===== config.mk =====
export PLATFORM = asap7
export DESIGN_NAME = mem_access_ctrl_flat
export DESIGN_NICKNAME = d
export VERILOG_FILES = /design/src/rtl/mem_access_ctrl_if.sv /design/src/rtl/mem_access_ctrl.sv /design/src/flat_wrapper.sv
export SDC_FILE = /design/constraint.sdc
export NUM_CORES = 1
export LEC_CHECK = 0
export BUFFER_PORTS_ARGS = -buffer_cell BUFx2_ASAP7_75t_R
export CAP_MARGIN = 30
export CORE_MARGIN = 1
export CORE_UTILIZATION = 55
export CORNER = TC
export CTS_BUF_LIST = BUFx8_ASAP7_75t_R
export DETAILED_ROUTE_END_ITERATION = 10
export PLACE_DENSITY_LB_ADDON = 0.08
export SLEW_MARGIN = 20
export SYNTH_ARGS = -nofsm -noshare
export SYNTH_HDL_FRONTEND = slang
export SYNTH_SLANG_ARGS = --single-unit

===== constraint.sdc =====
# times in ps, capacitances in fF
create_clock -name clk -period 680 [get_ports clk]
set_clock_uncertainty 10 [all_clocks]
set_input_delay 68 -clock clk [delete_from_list [all_inputs] [get_ports clk]]
set_output_delay 68 -clock clk [all_outputs]
set_load 1 [all_outputs]

===== src/rtl/mem_access_ctrl_if.sv =====
// mem_access_ctrl_if: request/response handshake plus data-memory pins.
// slave = controller side, master = requester and memory side.
interface mem_access_ctrl_if #(
  parameter int ADDR_W = 32
);
  logic              req_valid;
  logic              req_ready;
  logic              req_write;
  logic [ADDR_W-1:0] req_addr;
  logic [31:0]       req_wdata;
  logic [1:0]        req_size;
  logic              req_signed;
  logic              resp_valid;
  logic [31:0]       resp_rdata;
  logic              mem_read;
  logic              mem_write;
  logic [ADDR_W-1:0] address;
  logic [31:0]       write_data;
  logic [31:0]       read_data;

  modport master (
    output req_valid, req_write, req_addr,
    output req_wdata, req_size, req_signed,
    output read_data,
    input  req_ready, resp_valid, resp_rdata,
    input  mem_read, mem_write, address,
    input  write_data
  );

  modport slave (
    input  req_valid, req_write, req_addr,
    input  req_wdata, req_size, req_signed,
    input  read_data,
    output req_ready, resp_valid, resp_rdata,
    output mem_read, mem_write, address,
    output write_data
  );
endinterface


===== src/rtl/mem_access_ctrl.sv =====
// mem_access_ctrl: valid/ready front end for a combinational-read memory.
// Define LS_SUBWORD_EN for byte/half loads and read-modify-write stores.
module mem_access_ctrl #(
  parameter int MEM_LATENCY = 1,
  parameter int ADDR_W      = 32
) (
  input logic              clk,
  input logic              rst,
  mem_access_ctrl_if.slave bus
);
  localparam int CW =
    (MEM_LATENCY > 1) ? $clog2(MEM_LATENCY) : 1;
  localparam logic [CW-1:0] CNT_INIT =
    CW'(MEM_LATENCY - 1);

  typedef enum logic [1:0] {
    IDLE, RD, WR, RESP
  } state_t;

  state_t            state, state_n;
  logic [CW-1:0]     cnt, cnt_n;
  logic              req_ready_q, req_ready_n;
  logic              resp_valid_q, resp_valid_n;
  logic [31:0]       resp_rdata_q, resp_rdata_n;
  logic              mem_read_q, mem_read_n;
  logic              mem_write_q, mem_write_n;
  logic [ADDR_W-1:0] address_q, address_n;
  logic [31:0]       write_data_q, write_data_n;

  logic              sub_req;
  logic              sub_rmw;
  logic [31:0]       ld_val;
  logic [31:0]       st_val;

`ifdef LS_SUBWORD_EN
  logic              lat_write;
  logic              lat_signed;
  logic [1:0]        lat_lane;
  logic [1:0]        lat_size;
  logic [31:0]       lat_wdata;

  assign sub_req = bus.req_write && !bus.req_size[1];
  // in RD, a latched store can only be a sub-word RMW
  assign sub_rmw = lat_write;

  always_ff @(posedge clk or posedge rst) begin
    if (rst) begin
      lat_write  <= 1'b0;
      lat_signed <= 1'b0;
      lat_lane   <= 2'b00;
      lat_size   <= 2'b00;
      lat_wdata  <= '0;
    end else if (state == IDLE && bus.req_valid) begin
      lat_write  <= bus.req_write;
      lat_signed <= bus.req_signed;
      lat_lane   <= bus.req_addr[1:0];
      lat_size   <= bus.req_size;
      lat_wdata  <= bus.req_wdata;
    end
  end

  always_comb begin
    ld_val = bus.read_data;
    st_val = bus.read_data;
    unique case (1'b1)
      (lat_size == 2'b00): begin
        ld_val = {24'd0,
          bus.read_data[{lat_lane, 3'b000} +: 8]};
        if (lat_signed)
          ld_val[31:8] = {24{ld_val[7]}};
        st_val[{lat_lane, 3'b000} +: 8] =
          lat_wdata[7:0];
      end
      (lat_size == 2'b01): begin
        ld_val = {16'd0,
          bus.read_data[{lat_lane[1], 4'b0000} +: 16]};
        if (lat_signed)
          ld_val[31:16] = {16{ld_val[15]}};
        st_val[{lat_lane[1], 4'b0000} +: 16] =
          lat_wdata[15:0];
      end
      default: ;
    endcase
  end
`else
  logic unused_sub;

  assign unused_sub = ^{bus.req_size,
    bus.req_signed, bus.req_addr[1:0]};
  assign sub_req = 1'b0;
  assign sub_rmw = 1'b0;
  assign ld_val  = bus.read_data;
  assign st_val  = bus.read_data;
`endif

  always_ff @(posedge clk or posedge rst) begin
    if (rst) begin
      state        <= IDLE;
      cnt          <= '0;
      req_ready_q  <= 1'b1;
      resp_valid_q <= 1'b0;
      resp_rdata_q <= '0;
      mem_read_q   <= 1'b0;
      mem_write_q  <= 1'b0;
      address_q    <= '0;
      write_data_q <= '0;
    end else begin
      state        <= state_n;
      cnt          <= cnt_n;
      req_ready_q  <= req_ready_n;
      resp_valid_q <= resp_valid_n;
      resp_rdata_q <= resp_rdata_n;
      mem_read_q   <= mem_read_n;
      mem_write_q  <= mem_write_n;
      address_q    <= address_n;
      write_data_q <= write_data_n;
    end
  end

  always_comb begin
    state_n = state;
    cnt_n   = cnt;
    unique case (state)
      IDLE: if (bus.req_valid) begin
        cnt_n   = CNT_INIT;
        state_n = (bus.req_write && !sub_req) ?
                  WR : RD;
      end
      RD: begin
        if (cnt != '0)
          cnt_n = cnt - CW'(1);
        else
          state_n = sub_rmw ? WR : RESP;
      end
      WR:      state_n = RESP;
      RESP:    state_n = IDLE;
      default: state_n = IDLE;
    endcase
  end

  // next values for the registered outputs
  always_comb begin
    req_ready_n  = req_ready_q;
    resp_valid_n = 1'b0;
    resp_rdata_n = resp_rdata_q;
    mem_read_n   = mem_read_q;
    mem_write_n  = 1'b0;
    address_n    = address_q;
    write_data_n = write_data_q;
    unique case (state)
      IDLE: if (bus.req_valid) begin
        req_ready_n = 1'b0;
        address_n   = bus.req_addr >> 2;
        if (bus.req_write && !sub_req) begin
          mem_write_n  = 1'b1;
          write_data_n = bus.req_wdata;
        end else begin
          mem_read_n = 1'b1;
        end
      end
      RD: if (cnt == '0) begin
        mem_read_n = 1'b0;
        if (sub_rmw) begin
          mem_write_n  = 1'b1;
          write_data_n = st_val;
        end else begin
          resp_rdata_n = ld_val;
          resp_valid_n = 1'b1;
        end
      end
      WR:      resp_valid_n = 1'b1;
      RESP:    req_ready_n  = 1'b1;
      default: ;
    endcase
  end

  assign bus.req_ready  = req_ready_q;
  assign bus.resp_valid = resp_valid_q;
  assign bus.resp_rdata = resp_rdata_q;
  assign bus.mem_read   = mem_read_q;
  assign bus.mem_write  = mem_write_q;
  assign bus.address    = address_q;
  assign bus.write_data = write_data_q;
endmodule


===== src/flat_wrapper.sv =====
// flat-port wrapper written by rule: the top's interface ports become plain ports
module mem_access_ctrl_flat 
#(
  parameter int MEM_LATENCY = 1,
  parameter int ADDR_W      = 32
)
  (clk, rst, bus_req_valid, bus_req_write, bus_req_addr, bus_req_wdata, bus_req_size, bus_req_signed, bus_read_data, bus_req_ready, bus_resp_valid, bus_resp_rdata, bus_mem_read, bus_mem_write, bus_address, bus_write_data);
  mem_access_ctrl_if #(.ADDR_W(ADDR_W)) bus_i ();
  input logic clk;
  input logic rst;
  input wire logic [$bits(bus_i.req_valid)-1:0] bus_req_valid;
  input wire logic [$bits(bus_i.req_write)-1:0] bus_req_write;
  input wire logic [$bits(bus_i.req_addr)-1:0] bus_req_addr;
  input wire logic [$bits(bus_i.req_wdata)-1:0] bus_req_wdata;
  input wire logic [$bits(bus_i.req_size)-1:0] bus_req_size;
  input wire logic [$bits(bus_i.req_signed)-1:0] bus_req_signed;
  input wire logic [$bits(bus_i.read_data)-1:0] bus_read_data;
  output wire logic [$bits(bus_i.req_ready)-1:0] bus_req_ready;
  output wire logic [$bits(bus_i.resp_valid)-1:0] bus_resp_valid;
  output wire logic [$bits(bus_i.resp_rdata)-1:0] bus_resp_rdata;
  output wire logic [$bits(bus_i.mem_read)-1:0] bus_mem_read;
  output wire logic [$bits(bus_i.mem_write)-1:0] bus_mem_write;
  output wire logic [$bits(bus_i.address)-1:0] bus_address;
  output wire logic [$bits(bus_i.write_data)-1:0] bus_write_data;
  assign bus_i.req_valid = bus_req_valid;
  assign bus_i.req_write = bus_req_write;
  assign bus_i.req_addr = bus_req_addr;
  assign bus_i.req_wdata = bus_req_wdata;
  assign bus_i.req_size = bus_req_size;
  assign bus_i.req_signed = bus_req_signed;
  assign bus_i.read_data = bus_read_data;
  assign bus_req_ready = bus_i.req_ready;
  assign bus_resp_valid = bus_i.resp_valid;
  assign bus_resp_rdata = bus_i.resp_rdata;
  assign bus_mem_read = bus_i.mem_read;
  assign bus_mem_write = bus_i.mem_write;
  assign bus_address = bus_i.address;
  assign bus_write_data = bus_i.write_data;
  mem_access_ctrl #(.MEM_LATENCY(MEM_LATENCY), .ADDR_W(ADDR_W)) u_core (.clk(clk), .rst(rst), .bus(bus_i));
endmodule

==> results of run 1 <==
-- cell families after synthesis --
group	after synthesis	synth area share [%]
XOR/XNOR	1	0.251
flip-flops	100	59.3
other	2	0.137
AND/OR/NAND/NOR	99	14.0
AO/OA/AOI/OAI	101	16.2
buffers and inverters	127	10.1
-- power groups by stage --
stage	logic (mW)	registers, mW	clock network, mW
final	0.411	0.351	0.114
after global routing	0.433	0.356	0.121
after CTS	0.412	0.352	0.115
after detailed placement	0.410	0.356	0
after global placement	0.406	0.355	0
after floorplan	0.299	0.347	0
-- sequential cells by signal (all words and copies together), names as in the netlist --
register	flops
u_core.bus.req_ready	1
u_core.bus.resp_valid	1
u_core.bus.address	30
u_core.bus.write_data	32
u_core.bus.mem_read	1
u_core.state	2
u_core.bus.resp_rdata	32
u_core.bus.mem_write	1
-- path summary, 6_finish.rpt --
check                                                         to  slack [ps]  depth (start not counted)
setup / recovery           u_core.bus.write_data[16]$_DFFE_PP0P_         302                          6
setup reg to reg           u_core.bus.write_data[16]$_DFFE_PP0P_         302                          6
hold reg to reg                 u_core.bus.req_ready$_DFFE_PP1P_          53                          1
hold / removal             u_core.bus.write_data[13]$_DFFE_PP0P_          24                          2
max in group asynchronous  u_core.bus.write_data[21]$_DFFE_PP0P_         491                          4
min in group asynchronous  u_core.bus.write_data[19]$_DFFE_PP0P_          26                          2
-- layer usage --
metal | GRT usage (%) | wire length [um]
M7 | 0 | 0
M5 | 5.54 | 115
M4 | 5.22 | 187
M3 | 17.2 | 570
M6 | 0 | 0
M2 | 22.3 | 460
-- per-stage QoR --
step           hold WS [ps]  power (mW)  util [%]  cell area (um2)  instances
2_1_floorplan          48.5       0.646         -             68.3        530
3_3_place_gp           50.6       0.761      73.5             83.2        782
3_5_place_dp           51.1       0.766      73.5             83.2        782
4_1_cts                24.2       0.879      75.5             85.4        798
5_1_grt                21.6       0.909      75.8             85.8        799
6_report               23.9       0.875      75.8             85.8        799
-- cells in the mapped netlist --
cell type	count
AOI22x1	1
BUFx3	2
BUFx4f	1
TIELOx1	1
NOR2x1	1
NAND3x2	1
BUFx6f	1
XOR2x2	1
OR2x6	1
TIEHIx1	1
DFFASRHQNx1	100
INVx1	101
AO21x1	3
OR2x2	32
NAND2x1	31
OA21x2	96
AND3x1	1
BUFx2	21
OA22x2	1
INVx3	1
OR3x1	32
-- final cells by class --
type	count	area, um2
inverter	102	4.52
tie	102	4.46
clock inverter	5	0.321
fill	603	27.4
tap	78	2.27
timing repair buffer	200	14.9
sequential	100	37.9
clock buffer	11	1.92
multi-input combinational	201	19.5
==> impl_results.md, run 1 <==
* Final Cycle Share at 55.6%
* Ports at 203
* Synth area leaders: DFFASRHQNx1 59%, OA21x2 15%, INVx1 6.9%
* Sw frac at 31.4%
* Worst-margin pin slew at 225 ps
* Gpl congestion at 0.540
* Share of the synthesized area in the top cell type at 59.3%
* Deepest clock path buffer count at 2
* Tot GR Track Use at 9.98%
* Slew headroom at 29.8%
* Syn_area_per_cell at 0.149 um2
* Power density over cell area at 10200 mW/mm2
* CP max stage delay at 112 ps
* CP max-delay cell: DFFASRHQNx1
* Gate power share at 46.9%
* Synth Register Bits at 100
* Crit Reg-Reg Startpoint: u_core.state[0]$_DFFE_PP0P_
* Setup TNS at 0 ps
* Clk pin slew, worst setup/hold paths at 20 ps
* Vias in the first global route at 4480
* Mapped cell area at 63.9 um2
* Commonest cells after routing, fill and taps aside: 195 x BUFx2, 101 x INVx1, 100 x DFFASRHQNx1, 100 x TIEHIx1, 96 x OA21x2
* Hold Crit Start: bus_req_wdata[13]
* Outcome: finished clean
* Pre-antenna DRT Iters at 3
* Cell-internal power at 0.601 mW
* CTS tree: done
* Fraction of layout cells with a size suffix above 1 at 48.4%
* Routed Wire Length at 1.33 mm
* Synth cell types at 21
* Post-synth top area cell: DFFASRHQNx1
* Core Area at 113 um2
* Synthesis Warnings at 1
* Max cap viols at 0
* Unrepaired setup endpoints after global routing: false
* H-Tree Depth at 3
* Starting Density at 56.5%
* Clock root buffer: BUFx8
* Row count at 39
* Largest net degree at the start of global routing at 72
* CP Launch Type: flip-flop
* Sequential share of the synthesized area at 59.3%
* Critical Path AT at 404 ps
* Commonest non-fill, non-tap cell in the layout: BUFx2
* Final #Nets at 819
* CP startpoint: u_core.state[0]$_DFFE_PP0P_
* Die Footprint at 163 um2
* Hold_buf cts at 0
* Switching power at 0.275 mW
* First-pass GRT wire length at 2.11 mm
* CP Cell Sequence: BUFx3, NAND3x2, OR2x6, INVx3, OR2x2, OA21x2
* I/O Buffers at 195
* Peak supply drop at 5.54 mV
* Total gr overflow at 0
* Post-CTS Setup Inserts at 0
* Worst skew pair latency at 54 ps
* Number of nets with antenna violations after routing at 0
* Synth-to-Final Area Change at 34.2%
* Post-Syn Instances at 430
* CP Class: reg2reg
* Die width at 12.8 um
* Initial DRC Count at 67
* Slew Limit Fails at 0
* Placed wire-length estimate at 1.00 mm
* Final Setup Violations at 0
* Fmax at 2.64 GHz
* Pre-CTS setup slack at 310 ps
* Cts repair resizes at 0
* WL/cell at 1.67 um
* Worst Path Required at 706 ps
* WP buf/inv at 2
* HP Class: in2reg
* Detailed-route DRC error count at 0
* Seq pwr share at 40.1%
* CTS sink count at 100
* Die height at 12.8 um
* Final Critical Period at 378 ps
* Setup WS post-layout at 302 ps
* Crit Path Max Fanout at 33
* DR vias at 4629
* Via/cell ratio at 5.79
* Crit end category: flip-flop
* Cts bufs inserted at 9
* Critical path's top delay family: flip-flops
* P_leak at 57.0 nW
* Final hold vios at 0
* Clock network fraction of design power at 13.0%
* Diodes inserted at 0
(Power assumes the default switching activity.)
==> inputs of run 2 (changes only) <==
--- a/config.mk
+++ b/config.mk
@@ -8,7 +8,7 @@
 export BUFFER_PORTS_ARGS = -buffer_cell BUFx2_ASAP7_75t_R
 export CAP_MARGIN = 30
 export CORE_MARGIN = 1
-export CORE_UTILIZATION = 55
+export CORE_UTILIZATION = 46
 export CORNER = TC
 export CTS_BUF_LIST = BUFx8_ASAP7_75t_R
 export DETAILED_ROUTE_END_ITERATION = 10
==> constraint.sdc (replaced) <==
# times in ps, capacitances in fF
create_clock -name clk -period 310 [get_ports clk]
set_clock_uncertainty 10 [all_clocks]
set_input_delay 31 -clock clk [delete_from_list [all_inputs] [get_ports clk]]
set_output_delay 31 -clock clk [all_outputs]
set_load 1 [all_outputs]
==> impl_results.md, run 2 (same netlist as run 1, synthesis figures left out) <==
* Power density over cell area at 21500 mW/mm2 (+110%)
* Synth-to-Final Area Change at 42.1%
* Final Critical Period at 280 ps (-98.4 ps)
* Slew headroom at 64.6% (+35 points)
* P_leak at 61.6 nW (+8.2%)
* Tot GR Track Use at 9.25% (-0.73 points)
* Die Footprint at 190 um2 (+16%)
* Slew Limit Fails at 0 (unchanged)
* Clk pin slew, worst setup/hold paths at 17 ps (-3 ps)
* Largest net degree at the start of global routing at 61 (-15%)
* Fin Hold WS at 2.43 ps (-21.4 ps)
* Pre-CTS setup slack at 40.4 ps (-269 ps)
* Pre-antenna DRT Iters at 3 (unchanged)
* Crit end category: flip-flop
* First-pass GRT wire length at 2.30 mm (+8.9%)
* Detailed-route DRC error count at 0 (unchanged)
* Hold Crit Depth at 3 (+1)
* Design Area, Final at 90.8 um2 (+5.9%)
* Fmax at 3.57 GHz (+35%)
* Worst-margin pin slew at 113 ps (-111 ps)
* WL/cell at 1.61 um (-3.6%)
* Peak supply drop at 6.84 mV (+23%)
* Max cap viols at 0 (unchanged)
* Worst Path Required at 336 ps (-370 ps)
* Cts repair resizes at 0 (unchanged)
* Commonest non-fill, non-tap cell in the layout: BUFx2
* Final #Nets at 885 (+8.1%)
* Diodes inserted at 0 (unchanged)
* Core Area at 136 um2 (+20%)
* Die width at 13.8 um (+7.9%)
* Outcome: finished clean
* H-Tree Depth at 3 (unchanged)
* Seq. cell area at 37.9 um2 (unchanged)
* Initial DRC Count at 77 (+15%)
* CTS tree: done
* Final hold vios at 0 (unchanged)
* Starting Density at 47.0% (-9.5 points)
* Setup TNS at 0 ps (unchanged)
* Total gr overflow at 0 (unchanged)
* Routed Wire Length at 1.40 mm (+5.3%)
* Row count at 43 (+10%)
* Inst Count DP at 793 (+1.4%)
* Setup WS post-layout at 30.1 ps (-272 ps)
* Filler cell count in the final layout at 733 (+22%)
* Post-route insts no fill at 873 (+9.3%)
* Gpl congestion at 0.550 (+2.0%)
* Placed wire-length estimate at 1.00 mm (+0.13%)
* Fraction of layout cells with a size suffix above 1 at 52.7% (+4.3 points)
* Post-CTS Setup Inserts at 0 (unchanged)
* Commonest cells after routing, fill and taps aside: 259 x BUFx2, 101 x INVx1, 100 x DFFASRHQNx1, 100 x TIEHIx1, 96 x OA21x2
* Worst skew pair latency at 54 ps (about the same)
* Clock root buffer: BUFx8
* Via/cell ratio at 5.65 (-2.4%)
* Final Cycle Share at 90.3% (+35 points)
* Crit Path Max Fanout at 33 (unchanged)
* I/O Buffers at 195 (unchanged)
* CTS sink count at 100 (unchanged)
* Placed inst area at 83.8 um2 (+0.74%)
* Die height at 13.8 um (+7.9%)
* DR vias at 4934 (+6.6%)
* Vias in the first global route at 4881 (+9.0%)
* CP Launch Type: flip-flop
* Deepest clock path buffer count at 2 (unchanged)
* HP Class: in2reg
* Number of nets with antenna violations after routing at 0 (unchanged)
* Unrepaired setup endpoints after global routing: false
* Ports at 203 (unchanged)
* Final Setup Violations at 0 (unchanged)
* Critical Path AT at 306 ps (-99 ps)
* Worst reg2reg path depth at 5 (-1)
* Multi-input gate area at 19.5 um2 (unchanged)
* Cts bufs inserted at 9 (unchanged)
* CP Class: reg2reg
## run 2: per-stage QoR
step	power (mW)	utilization (%)
finish	1.95	66.8
detailed placement	1.69	61.6
floorplan	1.42	-
CTS	1.96	66.7
global placement	1.68	61.6
global route	2.03	66.8
## run 2: metal layers
| layer | vias to the layer above | share of wire, % | global-route usage, % | wire [um] |
|---|---|---|---|---|
| M7 | - | 0 | 0 | 0 |
| M4 | 134 | 10 | 3.67 | 144 |
| M1 | 1902 | - | - | - |
| M6 | 0 | 0 | 0 | 0 |
| M3 | 346 | 46 | 17.1 | 645 |
| M2 | 2552 | 36 | 20.4 | 508 |
| M5 | 0 | 7.5 | 4.91 | 106 |
## run 2: worst paths after layout
check                                                 start                                    end  slack [ps]
max                             u_core.state[1]$_DFFE_PP0P_  u_core.bus.write_data[28]$_DFFE_PP0P_          30
min                                           bus_req_write            u_core.state[1]$_DFFE_PP0P_           2
min in group asynchronous                               rst      u_core.bus.address[9]$_DFFE_PP0P_          17
min reg2reg                u_core.bus.req_ready$_DFFE_PP1P_       u_core.bus.req_ready$_DFFE_PP1P_          52
max reg2reg                     u_core.state[1]$_DFFE_PP0P_  u_core.bus.write_data[28]$_DFFE_PP0P_          30
max in group asynchronous                               rst     u_core.bus.address[13]$_DFFE_PP0P_         160
## run 2: power by group
group / internal [mW] / switching, mW
registers: 0.677 / 0.0827
clock network: 0.136 / 0.124
logic: 0.529 / 0.402
total: 1.34 / 0.608
## run 2: repair_timing
action / 4_1_cts / 5_1_grt
setup endpoints to repair: 0 / 0
hold buffers: 63 / 1
hold endpoints to repair: 94 / 2
## run 2: worst max-delay path, stage by stage, from the launching register on
cell	delay (ps)
DFFASRHQNx1	75
NAND3x2	17
OR2x6	42
INVx3	42
OR2x2	36
OA21x2	22
## run 2: layout make-up
class,count,share of cell area [%]
clock buffers,12,2.31
clock inverters,4,0.305
inverters,102,4.98
multi-input cells,201,21.4
flip-flops and latches,100,41.7
well taps,86,2.76
tie cells,102,4.91
repair buffers,266,21.6
==> inputs of run 3 (changes only) <==
--- a/config.mk
+++ b/config.mk
@@ -5,13 +5,15 @@
 export SDC_FILE = /design/constraint.sdc
 export NUM_CORES = 1
 export LEC_CHECK = 0
-export BUFFER_PORTS_ARGS = -buffer_cell BUFx2_ASAP7_75t_R
+export ABC_AREA = 1
+export BUFFER_PORTS_ARGS = -buffer_cell BUFx4_ASAP7_75t_R
 export CAP_MARGIN = 30
 export CORE_MARGIN = 1
-export CORE_UTILIZATION = 46
+export CORE_UTILIZATION = 47
 export CORNER = TC
 export CTS_BUF_LIST = BUFx8_ASAP7_75t_R
 export DETAILED_ROUTE_END_ITERATION = 10
+export HOLD_SLACK_MARGIN = 12.0
 export PLACE_DENSITY_LB_ADDON = 0.08
 export SLEW_MARGIN = 20
 export SYNTH_ARGS = -nofsm -noshare
==> impl_results.md, run 3 <==
* Outcome: finished clean
* Slew headroom at 59.9% (-4.7 points)
* Sequential share of the synthesized area at 53.4% (-5.9 points)
* Synth-to-Final Area Change at 58.1%
* Starting Density at 47.6% (+0.65 points)
* Worst reg2reg endpoint: u_core.bus.write_data[2]$_DFFE_PP0P_
* Peak supply drop at 7.35 mV (+7.4%)
* Final Critical Period at 275 ps (-4.59 ps)
* Top-count cell post-synth: INVx1
* Worst Path Required at 335 ps (about the same)
* Main combinational cell family by area after synthesis: compound AO/OA/AOI/OAI gates
* Worst skew pair latency at 55 ps (about the same)
* First-pass GRT wire length at 2.68 mm (+17%)
* Largest net degree at the start of global routing at 71 (+16%)
* Seq. cell area at 37.9 um2 (unchanged)
* Post-synthesis compound-gate area fraction at 26.3% (+10 points)
* Deepest clock path buffer count at 2 (unchanged)
* DR vias at 5966 (+21%)
* Worst-margin pin slew at 128 ps (+15.1 ps)
* Design Area, Final at 112 um2 (+23%)
* Vias in the first global route at 5831 (+19%)
* Ports at 203 (unchanged)
* Tot GR Track Use at 9.99% (+0.74 points)
* P_leak at 79.9 nW (+30%)
* Crit Reg-Reg Startpoint: u_core.state[0]$_DFFE_PP0P_
* Diodes inserted at 0 (unchanged)
* Xor/xnor share of the synthesized area at 0% (-0.25 points)
* Setup WS post-layout at 34.7 ps (+4.59 ps)
* Inst Count DP at 864 (+9.0%)
* Final Cycle Share at 88.8% (-1.5 points)
* Share of the synthesized area in the top cell type at 53.4% (-5.9 points)
* Die width at 14.3 um (+3.6%)
* Post-route insts no fill at 1072 (+23%)
* Die height at 14.3 um (+3.6%)
* Post-synth top area cell: DFFASRHQNx1
* H-Tree Depth at 3 (unchanged)
* Placed inst area at 96.0 um2 (+15%)
* Commonest cells after routing, fill and taps aside: 195 x BUFx4, 192 x BUFx2, 163 x INVx1, 158 x OAI21x1
* R2R setup slack at 35 ps (+5 ps)
* Critical Path AT at 300 ps (-5 ps)
* Final Setup Violations at 0 (unchanged)
* Fmax at 3.63 GHz (+1.7%)
* Hold Crit Start: bus_req_wdata[8]
* Pre-antenna DRT Iters at 2 (-1)
* Synth async-reset ratio at 100% (unchanged)
* Post-Syn Instances at 500 (+16%)
* Final hold vios at 0 (unchanged)
* CP Launch Type: flip-flop
* Fin Hold WS at 22.4 ps (+20.0 ps)
* I/O Buffers at 195 (unchanged)
* CTS sink count at 100 (unchanged)
* Initial DRC Count at 88 (+14%)
* Unrepaired setup endpoints after global routing: false
* Synth top cells by count: 165 x INVx1, 158 x OAI21x1, 100 x DFFASRHQNx1, 34 x NAND2x1
* Synthesis Warnings at 1 (unchanged)
* Row count at 45 (+4.7%)
* Final core utilization at 75.3% (+8.6 points)
* Synth area leaders: DFFASRHQNx1 53%, OAI21x1 26%, INVx1 10%
* Gpl congestion at 0.546 (-0.80%)
* Filler cell count in the final layout at 748 (+2.0%)
* Syn_area_per_cell at 0.142 um2 (-4.5%)
* Total Power at 1.99 mW (+2.1%)
* Clock root buffer: BUFx8
* Routed Wire Length at 1.62 mm (+16%)
* Synth cell types at 17 (-19%)
* Post-synthesis adder-cell area fraction at 0% (unchanged)
* Cts repair resizes at 0 (unchanged)
* Synth Register Bits at 100 (unchanged)
* CTS tree: done
* Total gr overflow at 0 (unchanged)
* Commonest non-fill, non-tap cell in the layout: BUFx4
* Worst reg2reg path depth at 4 (-1)
* Max cap viols at 0 (unchanged)
* Power density over cell area at 17700 mW/mm2 (-17%)
* Final #Nets at 1080 (+22%)
* Via/cell ratio at 5.57 (-1.5%)
* Worst Hold End: u_core.bus.write_data[8]$_DFFE_PP0P_
* Multi-input gate area at 22.6 um2 (+16%)
* Slew Limit Fails at 0 (unchanged)
* Dominant synthesized flop cell: DFFASRHQNx1
* Placed wire-length estimate at 1.11 mm (+11%)
* Crit Path Max Fanout at 39 (+18%)
* Mapped cell area at 70.9 um2 (+11%)
* Cts bufs inserted at 9 (unchanged)
* Setup TNS at 0 ps (unchanged)
* WL/cell at 1.51 um (-5.8%)
* CP Class: reg2reg
* Number of nets with antenna violations after routing at 0 (unchanged)
* Crit end category: flip-flop
* HP Class: in2reg
* Fraction of layout cells with a size suffix above 1 at 42.8% (-10 points)
* Core Area at 149 um2 (+9.5%)
* Hold Crit Depth at 5 (+2)
* Clk pin slew, worst setup/hold paths at 20 ps (+3 ps)
* Simple-gate share of the synthesized area at 5.51% (-8.5 points)
* Pre-CTS setup slack at 42.8 ps (+2.44 ps)
* Detailed-route DRC error count at 0 (unchanged)
* Die Footprint at 204 um2 (+7.4%)
==> run 3: changes by cell type after synthesis, moves of 2 or more <==
cell,change
AO21x1,-3
INVx2,+2
BUFx3,+9
OR2x2,-32
INVx1,+64
BUFx12f,+3
NAND2x2,+3
OAI21x1,+158
OA21x2,-95
NOR2x1,+3
BUFx2,-10
NAND2x1,+3
BUFx6f,+2
OR3x1,-32
==> run 3: cell type report <==
class | instances | area share [%]
flip-flops and latches | 100 | 33.8
repair buffers | 394 | 31.2
multi-input cells | 202 | 20.1
inverters | 168 | 6.64
tie cells | 102 | 3.98
well taps | 90 | 2.34
clock buffers | 10 | 1.56
clock inverters | 6 | 0.416
==> run 3: how the worst max path moves through the flow <==
stage | start | to | slack [ps] | cells after the start
after floorplan | rst | u_core.bus.req_ready$_DFFE_PP1P_ | 78 | 1
after global placement | u_core.state[0]$_DFFE_PP0P_ | u_core.bus.write_data[8]$_DFFE_PP0P_ | 45 | 4
after detailed placement | u_core.state[0]$_DFFE_PP0P_ | u_core.bus.write_data[12]$_DFFE_PP0P_ | 43 | 4
after CTS | u_core.state[0]$_DFFE_PP0P_ | u_core.bus.write_data[25]$_DFFE_PP0P_ | 45 | 5
after global routing | u_core.state[0]$_DFFE_PP0P_ | u_core.bus.write_data[28]$_DFFE_PP0P_ | 30 | 4
final | u_core.state[0]$_DFFE_PP0P_ | u_core.bus.write_data[2]$_DFFE_PP0P_ | 35 | 4
==> run 3: logic make-up (layout without fill, tap and decap cells) <==
logic type	count (synthesis)	after routing
DFF	100	100
AOI/OAI and AO/OA	160	160
and+or+nand+nor	42	42
other	2	102
buffers and inverters	196	578
==> run 3: worst max-delay path, stage by stage (launching register included) <==
cell,delay [ps]
DFFASRHQNx1,83
NAND2x2,57
BUFx10,52
OAI21x1,20
OAI21x1,12
==> run 3: what timing repair did <==
action                                  CTS  global route
endpoints found under the setup margin    0             0
hold buffers                            178            14
hold endpoints to repair                127             9
setup buffers                             0             0
==> run 3: power by group <==
group	internal, mW	switching, mW
registers	0.631	0.0878
logic	0.497	0.524
clock network	0.118	0.133
total	1.25	0.745
==> run 3: per-layer routing <==
layer | track usage (%) | routed length, um
M6 | 0 | 0
M4 | 4.17 | 175
M5 | 4.70 | 98
M7 | 0 | 0
M3 | 19.3 | 795
M2 | 21.1 | 554
